### config.mk
export PLATFORM = ihp-sg13g2
export DESIGN_NAME = ovi_vpu_responder
export DESIGN_NICKNAME = d
export VERILOG_FILES = /design/src/rtl/ovi_vpu_responder.sv
export SDC_FILE = /design/constraint.sdc
export NUM_CORES = 1
export LEC_CHECK = 0
export BUFFER_PORTS_ARGS = -buffer_cell sg13g2_buf_2
export CAP_MARGIN = 20
export CORE_AREA = 20 20 205 208
export DETAILED_ROUTE_END_ITERATION = 8
export DIE_AREA = 0 0 225 228
export PLACE_DENSITY = 0.83
export SLEW_MARGIN = 25
export SYNTH_ARGS = -nofsm -noshare
export SYNTH_HDL_FRONTEND = slang
export SYNTH_SLANG_ARGS = --single-unit
### constraint.sdc
create_clock -name i_clk -period 6.2 [get_ports i_clk]
set_clock_uncertainty 0.15 [all_clocks]
set_input_delay 0.62 -clock i_clk [delete_from_list [all_inputs] [get_ports i_clk]]
set_output_delay 0.62 -clock i_clk [all_outputs]
set_load 0.01 [all_outputs]
### src/rtl/ovi_vpu_responder.sv
`default_nettype none
// ovi_vpu_responder: VPU-side OVI peer - issue/dispatch handshake, store packet stream, completion.
// Rev 1.0
module ovi_vpu_responder #(
   parameter int EXEC_LAT      = 4,
   parameter int MEMDATA_WIDTH = 512,
   parameter int SBID_WIDTH    = 5,
   parameter int VL_WIDTH      = 14,
   parameter int STORE_CREDITS = 1
) (
   input  logic                     i_clk,
   input  logic                     i_rst,
   input  logic                     i_issue_valid,
   input  logic [31:0]              i_issue_instr,
   input  logic [SBID_WIDTH-1:0]    i_issue_sbid,
   input  logic [VL_WIDTH-1:0]      i_issue_vl,
   input  logic [1:0]               i_issue_sew,
   output logic                     o_issue_credit,
   input  logic                     i_dispatch_next_senior,
   input  logic                     i_dispatch_kill,
   input  logic [SBID_WIDTH-1:0]    i_dispatch_sbid,
   output logic                     o_sync_start,
   output logic                     o_store_valid,
   output logic [MEMDATA_WIDTH-1:0] o_store_data,
   input  logic                     i_store_credit,
   input  logic                     i_memop_sync_end,
   input  logic [SBID_WIDTH-1:0]    i_memop_sbid,
   output logic                     o_completed_valid,
   output logic [SBID_WIDTH-1:0]    o_completed_sbid,
   output logic [63:0]              o_completed_dest_reg,
   output logic                     o_proto_err
);
   localparam int          NPKT_W    = VL_WIDTH + 7;
   localparam int          LAT_W     = (EXEC_LAT > 1) ? $clog2(EXEC_LAT) : 1;
   localparam logic [6:0]  OPC_STORE = 7'b0100111;
   localparam logic [4:0]  CNT_MAX   = 5'd31;

   typedef enum logic [2:0] {
      S_IDLE, S_WAIT_DISP, S_EXEC, S_STORE_TX, S_WAIT_END, S_COMPLETE
   } state_t;

   state_t              r_state, w_state_nxt;
   logic [31:0]         r_instr;
   logic [SBID_WIDTH-1:0] r_sbid;
   logic [NPKT_W-1:0]   r_npkt, r_pkt_idx;
   logic [4:0]          r_store_cnt;
   logic [LAT_W-1:0]    r_lat_cnt;
   logic                r_issue_credit, r_sync_start, r_completed_valid, r_proto_err;
   logic [SBID_WIDTH-1:0] r_completed_sbid;
   logic [63:0]         r_dest_reg;

   logic                w_kill_hit, w_issue_take, w_is_store, w_store_valid, w_proto_viol;
   logic                w_enter_complete, w_enter_exec;
   logic [63:0]         w_bits, w_npkt64;
   logic                w_unused_npkt_hi;
   logic [31:0]         w_word;

   // Packet count needs 64-bit headroom; only the low NPKT_W bits can be non-zero.
   assign w_bits           = 64'(i_issue_vl) << ({1'b0, i_issue_sew} + 3'd3);
   assign w_npkt64         = (w_bits + 64'(MEMDATA_WIDTH - 1)) / 64'(MEMDATA_WIDTH);
   assign w_unused_npkt_hi = |w_npkt64[63:NPKT_W];

   assign w_issue_take  = (r_state == S_IDLE) && i_issue_valid;
   assign w_is_store    = (r_instr[6:0] == OPC_STORE);
   assign w_store_valid = (r_state == S_STORE_TX) && !r_sync_start &&
                          (r_store_cnt != 5'd0) && (r_pkt_idx < r_npkt);
   assign w_word        = {16'(r_sbid), 16'(r_pkt_idx)};

   assign w_proto_viol = (i_issue_valid && (r_state != S_IDLE)) ||
                         (i_memop_sync_end && ((r_state != S_WAIT_END) || (i_memop_sbid != r_sbid))) ||
                         (i_store_credit && !w_store_valid && (r_store_cnt == CNT_MAX));

   always_comb begin
      w_state_nxt = r_state;
      w_kill_hit  = 1'b0;
      case (r_state)
         S_IDLE: begin
            if (i_issue_valid)
               w_state_nxt = (i_dispatch_next_senior && (i_dispatch_sbid == i_issue_sbid)) ? S_EXEC : S_WAIT_DISP;
         end
         S_WAIT_DISP: begin
            if (i_dispatch_kill && (i_dispatch_sbid == r_sbid)) begin
               w_state_nxt = S_IDLE;
               w_kill_hit  = 1'b1;
            end else if (i_dispatch_next_senior && (i_dispatch_sbid == r_sbid)) begin
               w_state_nxt = S_EXEC;
            end
         end
         S_EXEC: begin
            if (r_lat_cnt == '0)
               w_state_nxt = w_is_store ? S_STORE_TX : S_COMPLETE;
         end
         S_STORE_TX: begin
            if (r_pkt_idx == r_npkt)
               w_state_nxt = S_WAIT_END;
         end
         S_WAIT_END: begin
            if (i_memop_sync_end && (i_memop_sbid == r_sbid))
               w_state_nxt = S_COMPLETE;
         end
         S_COMPLETE: w_state_nxt = S_IDLE;
         default:    w_state_nxt = S_IDLE;
      endcase
   end

   assign w_enter_complete = (w_state_nxt == S_COMPLETE);
   assign w_enter_exec     = (w_state_nxt == S_EXEC) && (r_state != S_EXEC);

   always_ff @(posedge i_clk or posedge i_rst) begin
      if (i_rst) r_state <= S_IDLE;
      else       r_state <= w_state_nxt;
   end

   always_ff @(posedge i_clk or posedge i_rst) begin
      if (i_rst) begin
         r_instr           <= '0;
         r_sbid            <= '0;
         r_npkt            <= '0;
         r_pkt_idx         <= '0;
         r_store_cnt       <= 5'(STORE_CREDITS);
         r_lat_cnt         <= '0;
         r_issue_credit    <= 1'b0;
         r_sync_start      <= 1'b0;
         r_completed_valid <= 1'b0;
         r_completed_sbid  <= '0;
         r_dest_reg        <= '0;
         r_proto_err       <= 1'b0;
      end else begin
         if (w_issue_take) begin
            r_instr   <= i_issue_instr;
            r_sbid    <= i_issue_sbid;
            r_npkt    <= w_npkt64[NPKT_W-1:0];
            r_pkt_idx <= '0;
         end else if (w_store_valid) begin
            r_pkt_idx <= r_pkt_idx + NPKT_W'(1);
         end

         if (w_enter_exec)
            r_lat_cnt <= LAT_W'(EXEC_LAT - 1);
         else if ((r_state == S_EXEC) && (r_lat_cnt != '0))
            r_lat_cnt <= r_lat_cnt - LAT_W'(1);

         // A credit arriving with a packet cancels out; excess credits saturate.
         case ({w_store_valid, i_store_credit})
            2'b10:   r_store_cnt <= r_store_cnt - 5'd1;
            2'b01:   r_store_cnt <= (r_store_cnt == CNT_MAX) ? CNT_MAX : r_store_cnt + 5'd1;
            default: r_store_cnt <= r_store_cnt;
         endcase

         r_issue_credit    <= w_enter_complete || w_kill_hit;
         r_sync_start      <= (r_state == S_EXEC) && (r_lat_cnt == '0) && w_is_store;
         r_completed_valid <= w_enter_complete;
         r_completed_sbid  <= w_enter_complete ? r_sbid : '0;
         r_dest_reg        <= w_enter_complete ? {32'h0, r_instr} : 64'h0;
         r_proto_err       <= r_proto_err || w_proto_viol;
      end
   end

   assign o_issue_credit       = r_issue_credit;
   assign o_sync_start         = r_sync_start;
   assign o_store_valid        = w_store_valid;
   assign o_store_data         = w_store_valid ? {(MEMDATA_WIDTH/32){w_word}} : '0;
   assign o_completed_valid    = r_completed_valid;
   assign o_completed_sbid     = r_completed_sbid;
   assign o_completed_dest_reg = r_dest_reg;
   assign o_proto_err          = r_proto_err;
endmodule
`default_nettype wire

# Word level (Yosys, flattened, before mapping)
# Cells that the tools add are included.
# totals
latch_bits	0
ram_bits	0
word_cells	89
out_inout_bits	586
romBits	0
inputBits	70
n_memories	0
ff_bits	130
# classes
eq_ne	17
mux	20
order_cmp	1
n_reduce_logical	31
div_mod_pow	0
bitwise	0
n_shift	1
addsub	6
multipliers	0
# ops
cell	n
$mux W501	1
$mux W21	2
$mux W32	1
$add A30 B9 Y30 const B	1
$shl A14 B3 Y30	1
$add A21 B1 Y21 const B	1
$eq A21 B21 Y1	1
$lt A21 B21 Y1	1
$mux W3	7
$logic_and A1 B1 Y1	16
$eq A5 B5 Y1	3
$pmux W3 S5	1
$mux W5	2
$pmux W5 S2	1
$eq A3 B2 Y1 const B	3
$reduce_bool A2 Y1	4
$eq A7 B6 Y1 const B	1
$eq A3 B3 Y1 const B	2
$mux W2	3
$add A5 B1 Y5 const B	1
$eq A5 B5 Y1 const B	1
$logic_or A1 B1 Y1	5
$ne A5 B5 Y1	1
$reduce_bool A5 Y1	1
13 further kinds	15

# Depth between registers and ports, before layout
# Gate-level depths: netlist (run 1).
# logic_depth
ltp_word	9
ltp_mapped	11
ltp_nobuf	7

# Worst setup path before layout (run 1)
# No wires, ideal clock.
# synth_timing
kind	reg-to-output
startpoint	register r_state[2]
endpoint	output port o_store_data[105]
stages_incl_launch_ff	11
required_time_ps	5430
t_arrival_ps	1406
path_buffers	4
setup_slack_ps	4024
path_cell_list	dfrbpq_1 buf_2 nand3b_1 nor4_1 nand2_1 or3_1 a21oi_2 buf_4 buf_2 and2_1 buf_1
# synth_between
elab_chain_len	5
# synth_rtl
item	line	source
start, declared	42	state_t r_state, w_state_nxt;
start signal, assigned	111	else r_state <= w_state_nxt;
$eq A3 B2 Y1	65	assign w_store_valid = (r_state == S_STORE_TX) && !r_sync_start &&
$logic_and A1 B1 Y1 (2 in series)	65	
$logic_and A1 B1 Y1	66	(r_store_cnt != 5'd0) && (r_pkt_idx < r_npkt);
named net o_store_valid	23	output logic o_store_valid,
$mux W501	162	assign o_store_data = w_store_valid ? {(MEMDATA_WIDTH/32){w_word}} : '0;
end, declared	24	output logic [MEMDATA_WIDTH-1:0] o_store_data,
# The timed path passes the listed nets, and every way through them passes these cells.

# Final worst setup path (run 1)
# layout_timing
startpoint	register r_state[2]
endpoint	output port o_store_data[358]
# layout_between
elab_chain_len	5
# layout_rtl
item	line
$eq A3 B2 Y1	65
$logic_and A1 B1 Y1 (2 in series)	65
$logic_and A1 B1 Y1	66
$mux W501	162
# Every way passes these cells.

==> impl_metrics.json, run 1 <==
{
  "reg2reg_from": "r_pkt_idx[2]",
  "final_period_minus_worst_setup_slack_ns": 3.102,
  "report.final.setup_viol": 0,
  "dp.final_hpwl_mm": 33.78,
  "layout.nets": 1419,
  "cap_violations": 0,
  "reg2regPathDepth": 10,
  "finalSetupTns_ns": 0,
  "ff_latch_area_um2": 5928,
  "min_period_over_period_pct": 50.03,
  "worst_slew_pin_slew_ns": 0.3138,
  "seq_cells_post_synth": 121,
  "synth_area_leaders": "sg13g2_dfrbpq_1 39%, sg13g2_buf_1 26%, sg13g2_mux2_1 6.7%",
  "portBuffers": 383,
  "yosys.cell_count.top_type": "sg13g2_buf_1",
  "routed-via-count": 6514,
  "postSynthAreaPerCell_um2": 13.44,
  "largest_net_degree_at_the_start_of_global_routing": 17,
  "critPathArrivalTime_ns": 2.33,
  "design.die.area_um2": 51300,
  "tritoncts": "built",
  "maxSlewViolCount": 0,
  "synth_area_um2": 15170,
  "rsz0062_at_grt": "no",
  "clock_sink_count": 121,
  "outcome": "complete, but fails checks",
  "endpoint_kind": "primary output",
  "globalRoute.totalOverflow": 0,
  "multiInputGateArea_um2": 4685,
  "synth_top_cell_area_share_pct": 39.07,
  "clk_pin_slew_worst_setup_hold_paths_ns": 0.02,
  "holdPathStages": 1,
  "type_of_the_most_critical_hold_path": "register to register",
  "synth_sequential_area_ratio_pct": 39.07,
  "global_route.usage.total_pct": 9.646,
  "drt_iter0_markers": 403,
  "dpl_worst_slack_ns": 3.467,
  "power_density_nw_per_um2": 165.2,
  "drive_gt1_share_pct": 32.57,
  "hold_path.startpoint": "r_instr[31]",
  "max_freq_mhz": 322.4,
  "worstHoldEndpoint": "o_completed_dest_reg[31]",
  "cts.root.buffer_cell": "sg13g2_buf_8",
  "first_global_vias": 6916,
  "yosys_warnings": 1,
  "ctsHoldBuffers": 0,
  "placementRows": 49,
  "metal2_length_mm": 19.90,
  "maxSlewHeadroom_pct": 87.49,
  "timing.setup.critical_path_class": "register to primary output",
  "totalPowerFinal_w": 0.003032,
  "crit_path_max_fanout": 8,
  "nFillCells": 1810,
  "routed-wl-metal3_mm": 19.56,
  "synth_top_flop_cell": "sg13g2_dfrbpq_1",
  "synth_top_area_cell": "sg13g2_dfrbpq_1",
  "yosys.cell_types.count": 35,
  "p_leak_nw": 1142,
  "cts-resized-gates": 0,
  "clk_latency_ns": 0.36,
  "routed_wirelength_mm": 40.19,
  "core_box_area_um2": 34230,
  "cts_inserted_buffers": 49,
  "initial_utilization_pct": 44.32,
  "via_per_inst": 4.811,
  "routedWlPerCell_um": 29.68,
  "peakVddDrop_uv": 2026,
  "routabilityCongestion": 0.7319,
  "die_height_um": 228,
  "dieWidth_um": 225,
  "hold_viol": 0,
  "firstDrtPassIters": 4,
  "h_tree_depth": 5,
  "antenna_found_initial": 0,
  "io_pins": 656,
  "drc": 0,
  "insertedDiodeCount": 0,
  "nWellTaps": 0,
  "cp_required_ns": 5.43,
  "worst-r2r-setup-slack_ns": 4.02,
  "synthTopCellsByCount": "539 x sg13g2_buf_1, 121 x sg13g2_dfrbpq_1, 71 x sg13g2_and2_1, 56 x sg13g2_mux2_1, 37 x sg13g2_o21ai_1",
  "failing_checks": "fanout limit",
  "timing.critical_path.from_type": "register",
  "wire_length_of_the_first_global_routing_pass_mm": 55.66,
  "synthesized_instance_count": 1129,
  "final_antenna_net_count": 0,
  "fanout_violations": 1,
  "final.setup.worst_slack_ns": 3.098,
  "flow.area_growth_from_synthesis_pct": 20.94,
  "routed-wl-metal4_um": 725,
  "regToRegEndpoint": "o_completed_dest_reg[12]",
  "postCtsSetupBuffers": 0,
  "buffer_levels_on_the_longest_clock_path": 3
}
kinds of logic after synthesis:
kind of cell | share of synthesized area (%)
buffers and inverters | 30.00
flip-flops | 39.07
AO/OA/AOI/OAI | 5.130
AND/OR/NAND/NOR | 15.37
XOR/XNOR | 2.679
other | 0.04784
multiplexers | 7.703
power by group:
group	total, W	internal [W]	switching [W]
clock network	0.00108	0.000766	0.000308
logic	0.000540	0.000253	0.000288
registers	0.00142	0.00132	0.0000948
cells in the final DEF (no fill, tap or decap), drive strengths merged:
| cell | count |
|---|---|
| a21o | 6 |
| a21oi | 27 |
| a221oi | 5 |
| a22oi | 4 |
| and2 | 71 |
| and3 | 2 |
| and4 | 2 |
| buf | 515 |
| dfrbpq | 121 |
| inv | 33 |
| mux2 | 56 |
| mux4 | 4 |
| nand2 | 31 |
| nand2b | 14 |
| nand3 | 18 |
| nand3b | 7 |
| nand4 | 11 |
| nor2 | 21 |
| nor2b | 23 |
| nor3 | 17 |
| nor4 | 17 |
| o21ai | 37 |
| or2 | 2 |
| or3 | 10 |
| tielo | 272 |
| xnor2 | 11 |
| xor2 | 17 |
worst max path at each step:
stage / end / slack (ns) / startpoint / cells after the start
detailed placement: o_store_data[38] / 3.47 / r_state[2] / 12
CTS: o_store_data[38] / 3.03 / r_state[2] / 12
global placement: o_store_data[2] / 3.61 / r_state[2] / 11
global route: o_store_data[230] / 2.81 / r_state[2] / 12
floorplan: o_completed_dest_reg[0] / 3.15 / i_rst / 1
finish: o_store_data[358] / 3.10 / r_state[2] / 12
critical path: stages (launching register included):
cell             delay (ns)
sg13g2_dfrbpq_1        0.23
sg13g2_nand3b_1        0.20
sg13g2_nor4_1          0.14
sg13g2_nand2_1         0.13
sg13g2_or3_1           0.16
sg13g2_a21oi_2         0.12
sg13g2_buf_1           0.15
sg13g2_buf_1           0.18
sg13g2_and2_1          0.16
sg13g2_buf_1           0.11
sg13g2_buf_1           0.10
sg13g2_buf_1           0.14
sg13g2_buf_2           0.13
final cells by class:
class / instances / share of cell area [%]
Inverter: 26 / 0.7714
Sequential cell: 121 / 32.31
Clock inverter: 7 / 0.2077
Multi-Input combinational cell: 413 / 25.53
Timing Repair Buffer: 466 / 22.22
Tie cell: 272 / 10.76
Clock buffer: 49 / 8.198
per-layer routing:
layer / share of wire, % / GRT usage (%) / vias up
Metal5: 0 / 0 / -
Metal4: 1.8 / 0.4239 / 0
Metal3: 49 / 17.12 / 126
Metal2: 50 / 21.54 / 2996
Metal1: - / - / 3392
through the flow:
stage	cell area, µm²	utilization [%]	hold slack (ns)	std cells
after floorplan	17140	-	0.1041	1400
after global placement	16780	49.03	0.1073	1295
after detailed placement	16810	49.10	0.1098	1298
after CTS	18350	53.60	0.1004	1354
after global routing	18350	53.60	0.1022	1354
final	18350	53.60	0.1105	1354
Power figures use the tool's default switching activity.
==> inputs of run 2 (changes only) <==
--- a/config.mk
+++ b/config.mk
@@ -7,10 +7,11 @@
 export LEC_CHECK = 0
 export BUFFER_PORTS_ARGS = -buffer_cell sg13g2_buf_2
 export CAP_MARGIN = 20
-export CORE_AREA = 20 20 205 208
+export CORE_ASPECT_RATIO = 1.4
+export CORE_MARGIN = 20
+export CORE_UTILIZATION = 45
 export DETAILED_ROUTE_END_ITERATION = 8
-export DIE_AREA = 0 0 225 228
-export PLACE_DENSITY = 0.83
+export PLACE_DENSITY = 0.84
 export SLEW_MARGIN = 25
 export SYNTH_ARGS = -nofsm -noshare
 export SYNTH_HDL_FRONTEND = slang
==> constraint.sdc (replaced) <==
create_clock -name i_clk -period 3.2 [get_ports i_clk]
set_clock_uncertainty 0.15 [all_clocks]
set_input_delay 0.32 -clock i_clk [delete_from_list [all_inputs] [get_ports i_clk]]
set_output_delay 0.32 -clock i_clk [all_outputs]
set_load 0.01 [all_outputs]
==> run 2 against run 1 <==
  * The flow still finishes with violations (fanout limit)
  * Design area increased by 3.0%
  * Critical path depth decreased by 1
  * Core utilization increased by 4.2 points
  * Critical path type unchanged
  * Routed wire length increased by 7.4%
  * Setup slack got worse by 2.6 ns
  * Flip-flop and latch count unchanged
  * Largest cell class unchanged
  * First-iteration DRC count decreased by 10%
  * Cell count increased by 2.6%
  * Sequential share of layout area decreased by 0.94 points
  * Sequential power increased by 94%
==> impl_metrics.json, run 2 (synthesis gave the netlist of run 1 again) <==
{
  "placementRows": 56,
  "stdcell_area_um2": 18900,
  "timing.setup.critical_path_class": "register to primary output",
  "clock_sink_count": 121,
  "crit_path_max_fanout": 8,
  "largest_net_degree_at_the_start_of_global_routing": 17,
  "flow.area_growth_from_synthesis_pct": 24.55,
  "type_of_the_most_critical_hold_path": "input pin to register",
  "wire_length_of_the_first_global_routing_pass_mm": 59.64,
  "p_seq_share_pct": 46.5,
  "min_period_over_period_pct": 85.97,
  "slowest_stage": "sg13g2_dfrbpq_1",
  "tritoncts": "built",
  "final_cells": 1389,
  "initial_utilization_pct": 46.37,
  "nWellTaps": 0,
  "firstDrtPassIters": 4,
  "worst_hold_slack_ns": 0.01931,
  "via_per_inst": 4.857,
  "internal_power_w": 0.004557,
  "p_leak_nw": 1039,
  "reg2reg_from": "r_pkt_idx[2]",
  "share_comb_of_total_power_pct": 18.3,
  "grt_most_used_layer": "Metal2",
  "max_freq_mhz": 363.5,
  "nFillCells": 1609,
  "first_global_vias": 7129,
  "totalPowerFinal_w": 0.005917,
  "antenna_found_initial": 0,
  "place_inst": 1301,
  "drc": 0,
  "routed-via-count": 6746,
  "routabilityCongestion": 0.7774,
  "insertedDiodeCount": 0,
  "p_sw_share_pct": 22.98,
  "h_tree_depth": 5,
  "cts.root.buffer_cell": "sg13g2_buf_8",
  "outcome": "complete, but fails checks",
  "dp.final_hpwl_mm": 35.42,
  "buffer_levels_on_the_longest_clock_path": 3,
  "globalRoute.totalOverflow": 0,
  "io_pins": 656,
  "maxSlewHeadroom_pct": 85.75,
  "cts_inserted_buffers": 49,
  "routed_wirelength_mm": 43.15,
  "critical_path.cell_chain": "nand2b_1, nand3_1, nor4_1, a21oi_1, a21oi_2, buf_1, buf_1, and2_1, buf_1, buf_1, buf_2",
  "clk_latency_ns": 0.36,
  "final_cell_mix": "385 x sg13g2_buf_2, 272 x sg13g2_tielo, 121 x sg13g2_dfrbpq_1, 84 x sg13g2_buf_1, 71 x sg13g2_and2_1",
  "gr-usage-metal4_pct": 0.7248,
  "hold_viol": 0,
  "die_height_um": 257.2,
  "postCtsSetupBuffers": 0,
  "dieWidth_um": 195.2,
  "peakVddDrop_uv": 7564,
  "worst_path_most_repeated_cell": "sg13g2_buf_1",
  "worst_slew_pin_slew_ns": 0.3573,
  "drive_gt1_share_pct": 31.89,
  "placedInstanceArea_um2": 16830,
  "failing_checks": "fanout limit",
  "share_clk_of_total_power_pct": 35.1,
  "drt_iter0_markers": 362,
  "cap_violations": 0,
  "final_period_minus_worst_setup_slack_ns": 2.751,
  "routedWlPerCell_um": 31.07,
  "layout.nets": 1454,
  "global_route.usage.total_pct": 10.77,
  "final_antenna_net_count": 0,
  "fanout_violations": 1,
  "finalSetupTns_ns": 0,
  "cp_required_ns": 2.73,
  "timing.critical_path.slowest_cell_delay_ns": 0.23,
  "switching_power_w": 0.001360,
  "maxSlewViolCount": 0,
  "rsz0062_at_grt": "no",
  "globalRoutemetal3Util_pct": 17.81,
  "core_box_area_um2": 32720,
  "final_common_cell": "sg13g2_buf_2",
  "design.die.area_um2": 50210,
  "power_density_nw_per_um2": 313.2,
  "report.final.setup_viol": 0,
  "portBuffers": 383,
  "clk_pin_slew_worst_setup_hold_paths_ns": 0.02,
  "critPathArrivalTime_ns": 2.28,
  "endpoint_kind": "primary output",
  "cp-startpoint": "r_pkt_idx[8]",
  "grt_use_metal2_pct": 25.49,
  "hold_path.startpoint": "i_issue_instr[1]",
  "timing.critical_path.from_type": "register"
}
-- run 2: stage by stage --
| stage | util, % | setup slack (ns) |
|---|---|---|
| after floorplan | - | 0.4500 |
| after global placement | 51.44 | 0.9688 |
| after detailed placement | 51.44 | 0.8737 |
| after CTS | 57.45 | 0.4679 |
| after global routing | 57.75 | 0.2563 |
| final | 57.75 | 0.4489 |
-- run 2: layer usage --
layer / wire length [µm] / part of all wire, %
Metal2: 21600 / 50
Metal3: 20360 / 47
Metal4: 1196 / 2.8
Metal5: 0 / 0
-- run 2: path summary, 6_finish.rpt --
kind                                                 end  slack, ns  cells after the start
worst min-delay path                          r_instr[1]       0.02                      2
worst max-delay path                    o_store_data[69]       0.45                     11
worst max register to register  o_completed_dest_reg[13]       0.98                     10
min in group asynchronous                    r_instr[13]       0.16                      2
worst min register to register  o_completed_dest_reg[30]       0.12                      1
max in group asynchronous       o_completed_dest_reg[31]       1.92                      6
-- run 2: what timing repair did --
action	4_1_cts	5_1_grt
gates resized for setup	0	0
hold buffers	26	6
hold endpoints to repair	26	6
-- run 2: power by group through the flow --
stage	combinational, W	clock, W	sequential [W]
after global routing	0.00119	0.00217	0.00279
after floorplan	0.000894	0	0.00269
after global placement	0.000989	0	0.00274
after detailed placement	0.00101	0	0.00276
final	0.00109	0.00208	0.00275
after CTS	0.00105	0.00209	0.00275
-- run 2: final cells by class --
class                   count  area [µm²]  share of cell area (%)
flip-flops and latches    121        5928                   31.37
multi-input cells         413        4685                   24.79
repair buffers            501        4625                   24.48
tie cells                 272        1974                   10.45
clock buffers              49        1504                   7.960
inverters                  26       141.5                  0.7490
clock inverters             7       38.10                  0.2017
-- run 2: worst max-delay path: cells and delay by family (launching register included) --
| kind | cells | cell delay, ns |
|---|---|---|
| and+or+nand+nor | 4 | 0.58 |
| buffers and inverters | 5 | 0.84 |
| DFF | 1 | 0.23 |
| AOI/OAI and AO/OA | 2 | 0.30 |
==> inputs of run 3 (changes only) <==
--- a/config.mk
+++ b/config.mk
@@ -12,6 +12,7 @@
 export CORE_UTILIZATION = 45
 export DETAILED_ROUTE_END_ITERATION = 8
 export PLACE_DENSITY = 0.84
+export RECOVER_POWER = 25
 export SLEW_MARGIN = 25
 export SYNTH_ARGS = -nofsm -noshare
 export SYNTH_HDL_FRONTEND = slang
==> run 3 against run 2 <==
  * The flow still finishes with violations (fanout limit)
  * Sequential share of layout area up 0.12 points
  * Highest routed layer unchanged
  * Combinational power about the same
  * Critical path type unchanged
  * Setup slack better by 0.012 ns
  * Critical endpoint unchanged
  * Critical path depth unchanged
  * Count of clock-buffer cells in the layout unchanged
  * Flip-flop and latch count unchanged
==> impl_metrics.json, run 3 (synthesis gave the netlist of run 1 again) <==
{
  "tritoncts": "built",
  "drt_iter0_markers": 356,
  "failing_checks": "fanout limit",
  "h_tree_depth": 5,
  "dp.final_hpwl_mm": 35.42,
  "cts.root.buffer_cell": "sg13g2_buf_8",
  "buffer_levels_on_the_longest_clock_path": 3,
  "reg2reg_from": "r_pkt_idx[2]",
  "min_period_over_period_pct": 85.61,
  "die_height_um": 257.2,
  "global_route.usage.total_pct": 10.77,
  "initial_utilization_pct": 46.37,
  "layout.nets": 1454,
  "routed-via-count": 6704,
  "worst-path-buf-inv": 5,
  "outcome": "complete, but fails checks",
  "maxSlewHeadroom_pct": 85.68,
  "critPathArrivalTime_ns": 2.27,
  "dieWidth_um": 195.2,
  "final_antenna_net_count": 0,
  "timing.setup.critical_path_class": "register to primary output",
  "rsz0062_at_grt": "no",
  "endpoint_kind": "primary output",
  "timing.critical_path.slowest_cell_delay_ns": 0.23,
  "report.final.setup_viol": 0,
  "slowest_stage": "sg13g2_dfrbpq_1",
  "antenna_found_initial": 0,
  "peakVddDrop_uv": 7573,
  "wire_length_of_the_first_global_routing_pass_mm": 59.64,
  "worst_slew_pin_slew_ns": 0.3591,
  "placementRows": 56,
  "design.die.area_um2": 50210,
  "routed-wl-metal4_mm": 1.136,
  "power_density_nw_per_um2": 314.2,
  "totalPowerFinal_w": 0.005913,
  "final_cell_mix": "344 x sg13g2_buf_2, 272 x sg13g2_tielo, 125 x sg13g2_buf_1, 121 x sg13g2_dfrbpq_1, 71 x sg13g2_and2_1",
  "drc": 0,
  "io_pins": 656,
  "final_period_minus_worst_setup_slack_ns": 2.740,
  "max_freq_mhz": 365.0,
  "hold_path.startpoint": "i_issue_instr[1]",
  "insertedDiodeCount": 0,
  "portBuffers": 383,
  "utilization_pct": 57.53,
  "clk_latency_ns": 0.36,
  "maxSlewViolCount": 0,
  "drive_gt1_share_pct": 28.94,
  "routed-wl-metal3_mm": 20.29,
  "via_per_inst": 4.826,
  "first_global_vias": 7129,
  "nWellTaps": 0,
  "largest_net_degree_at_the_start_of_global_routing": 17,
  "routed_wirelength_mm": 43.11,
  "top_signal_layer_used": "Metal4",
  "critical-path-top-delay-family": "buffers and inverters",
  "timing.critical_path.from_type": "register",
  "type_of_the_most_critical_hold_path": "input pin to register",
  "firstDrtPassIters": 5,
  "clk_pin_slew_worst_setup_hold_paths_ns": 0.02,
  "cap_violations": 0,
  "flow.area_growth_from_synthesis_pct": 24.06,
  "crit_path_max_fanout": 8,
  "nFillCells": 1641,
  "critical_path.cell_chain": "nand2b_1, nand3_1, nor4_1, a21oi_1, a21oi_2, buf_1, buf_1, and2_1, buf_1, buf_1, buf_2",
  "routabilityCongestion": 0.7774,
  "final_common_cell": "sg13g2_buf_2",
  "routedWlPerCell_um": 31.03,
  "globalRoute.totalOverflow": 0,
  "core_box_area_um2": 32720,
  "hold_viol": 0,
  "cp-startpoint": "r_pkt_idx[8]",
  "cp_required_ns": 2.73,
  "finalSetupTns_ns": 0,
  "clock_sink_count": 121,
  "worst_path_most_repeated_cell": "sg13g2_buf_1",
  "fanout_violations": 1,
  "cts_inserted_buffers": 49,
  "p_leak_nw": 1036,
  "metal2_length_mm": 21.68
}
==> run 3: changes by cell type in the layout (fill, tap and decap cells not counted) <==
cell | previous run | this run
sg13g2_buf_1 | 84 | 125
sg13g2_buf_2 | 385 | 344
==> run 3: where the power goes <==
group	switching (W)	total, W	internal, W
clock network	0.000592	0.00208	0.00148
registers	0.000194	0.00275	0.00256
logic	0.000574	0.00108	0.000508
total	0.00136	0.00591	0.00455
==> run 3: through the flow <==
step                      area, µm²  hold WS, ns  setup slack (ns)  instances
after global routing          18820    0.0003846            0.2563       1389
after global placement        16830       0.1083            0.9688       1301
after floorplan               17140       0.1041            0.4500       1400
after CTS                     18800   0.00008693            0.4679       1383
after detailed placement      16830       0.1108            0.8737       1301
final                         18820      0.01935            0.4604       1389
==> run 3: layer usage <==
metal / up-vias / track usage [%]
Metal5: - / 0
Metal4: 0 / 0.7248
Metal3: 147 / 17.81
Metal2: 3093 / 25.49
Metal1: 3464 / -
==> run 3: worst register-to-register path: stages, from the launching register on <==
cell and delay (ns):
sg13g2_dfrbpq_1 0.23, sg13g2_nor2b_2 0.12, sg13g2_nor4_2 0.14, sg13g2_nand4_1 0.28
sg13g2_nor4_1 0.25, sg13g2_nand2b_1 0.13, sg13g2_and2_1 0.20, sg13g2_buf_2 0.17
sg13g2_buf_2 0.13, sg13g2_buf_1 0.17, sg13g2_and2_1 0.14
==> run 3: what timing repair did <==
item | CTS | global route
hold endpoints to repair | 26 | 6
hold buffers | 26 | 6
setup buffers | 0 | 0
gates resized for setup | 0 | 0
==> run 3: cell type report <==
type / count / area [µm²] / share of cell area [%]
Clock buffer: 49 / 1504 / 7.992
Sequential cell: 121 / 5928 / 31.50
Inverter: 26 / 141.5 / 0.7519
Timing Repair Buffer: 501 / 4551 / 24.18
Tie cell: 272 / 1974 / 10.49
Clock inverter: 7 / 38.10 / 0.2024
Multi-Input combinational cell: 413 / 4685 / 24.89
==> run 3: worst paths after layout <==
path,endpoint,slack [ns],depth (start not counted)
max reg2reg,o_completed_dest_reg[13],0.98,10
max in group asynchronous,o_completed_dest_reg[31],1.92,6
min reg2reg,o_completed_dest_reg[30],0.12,1
max,o_store_data[69],0.46,11
min,r_instr[1],0.02,2
min in group asynchronous,r_instr[13],0.16,2
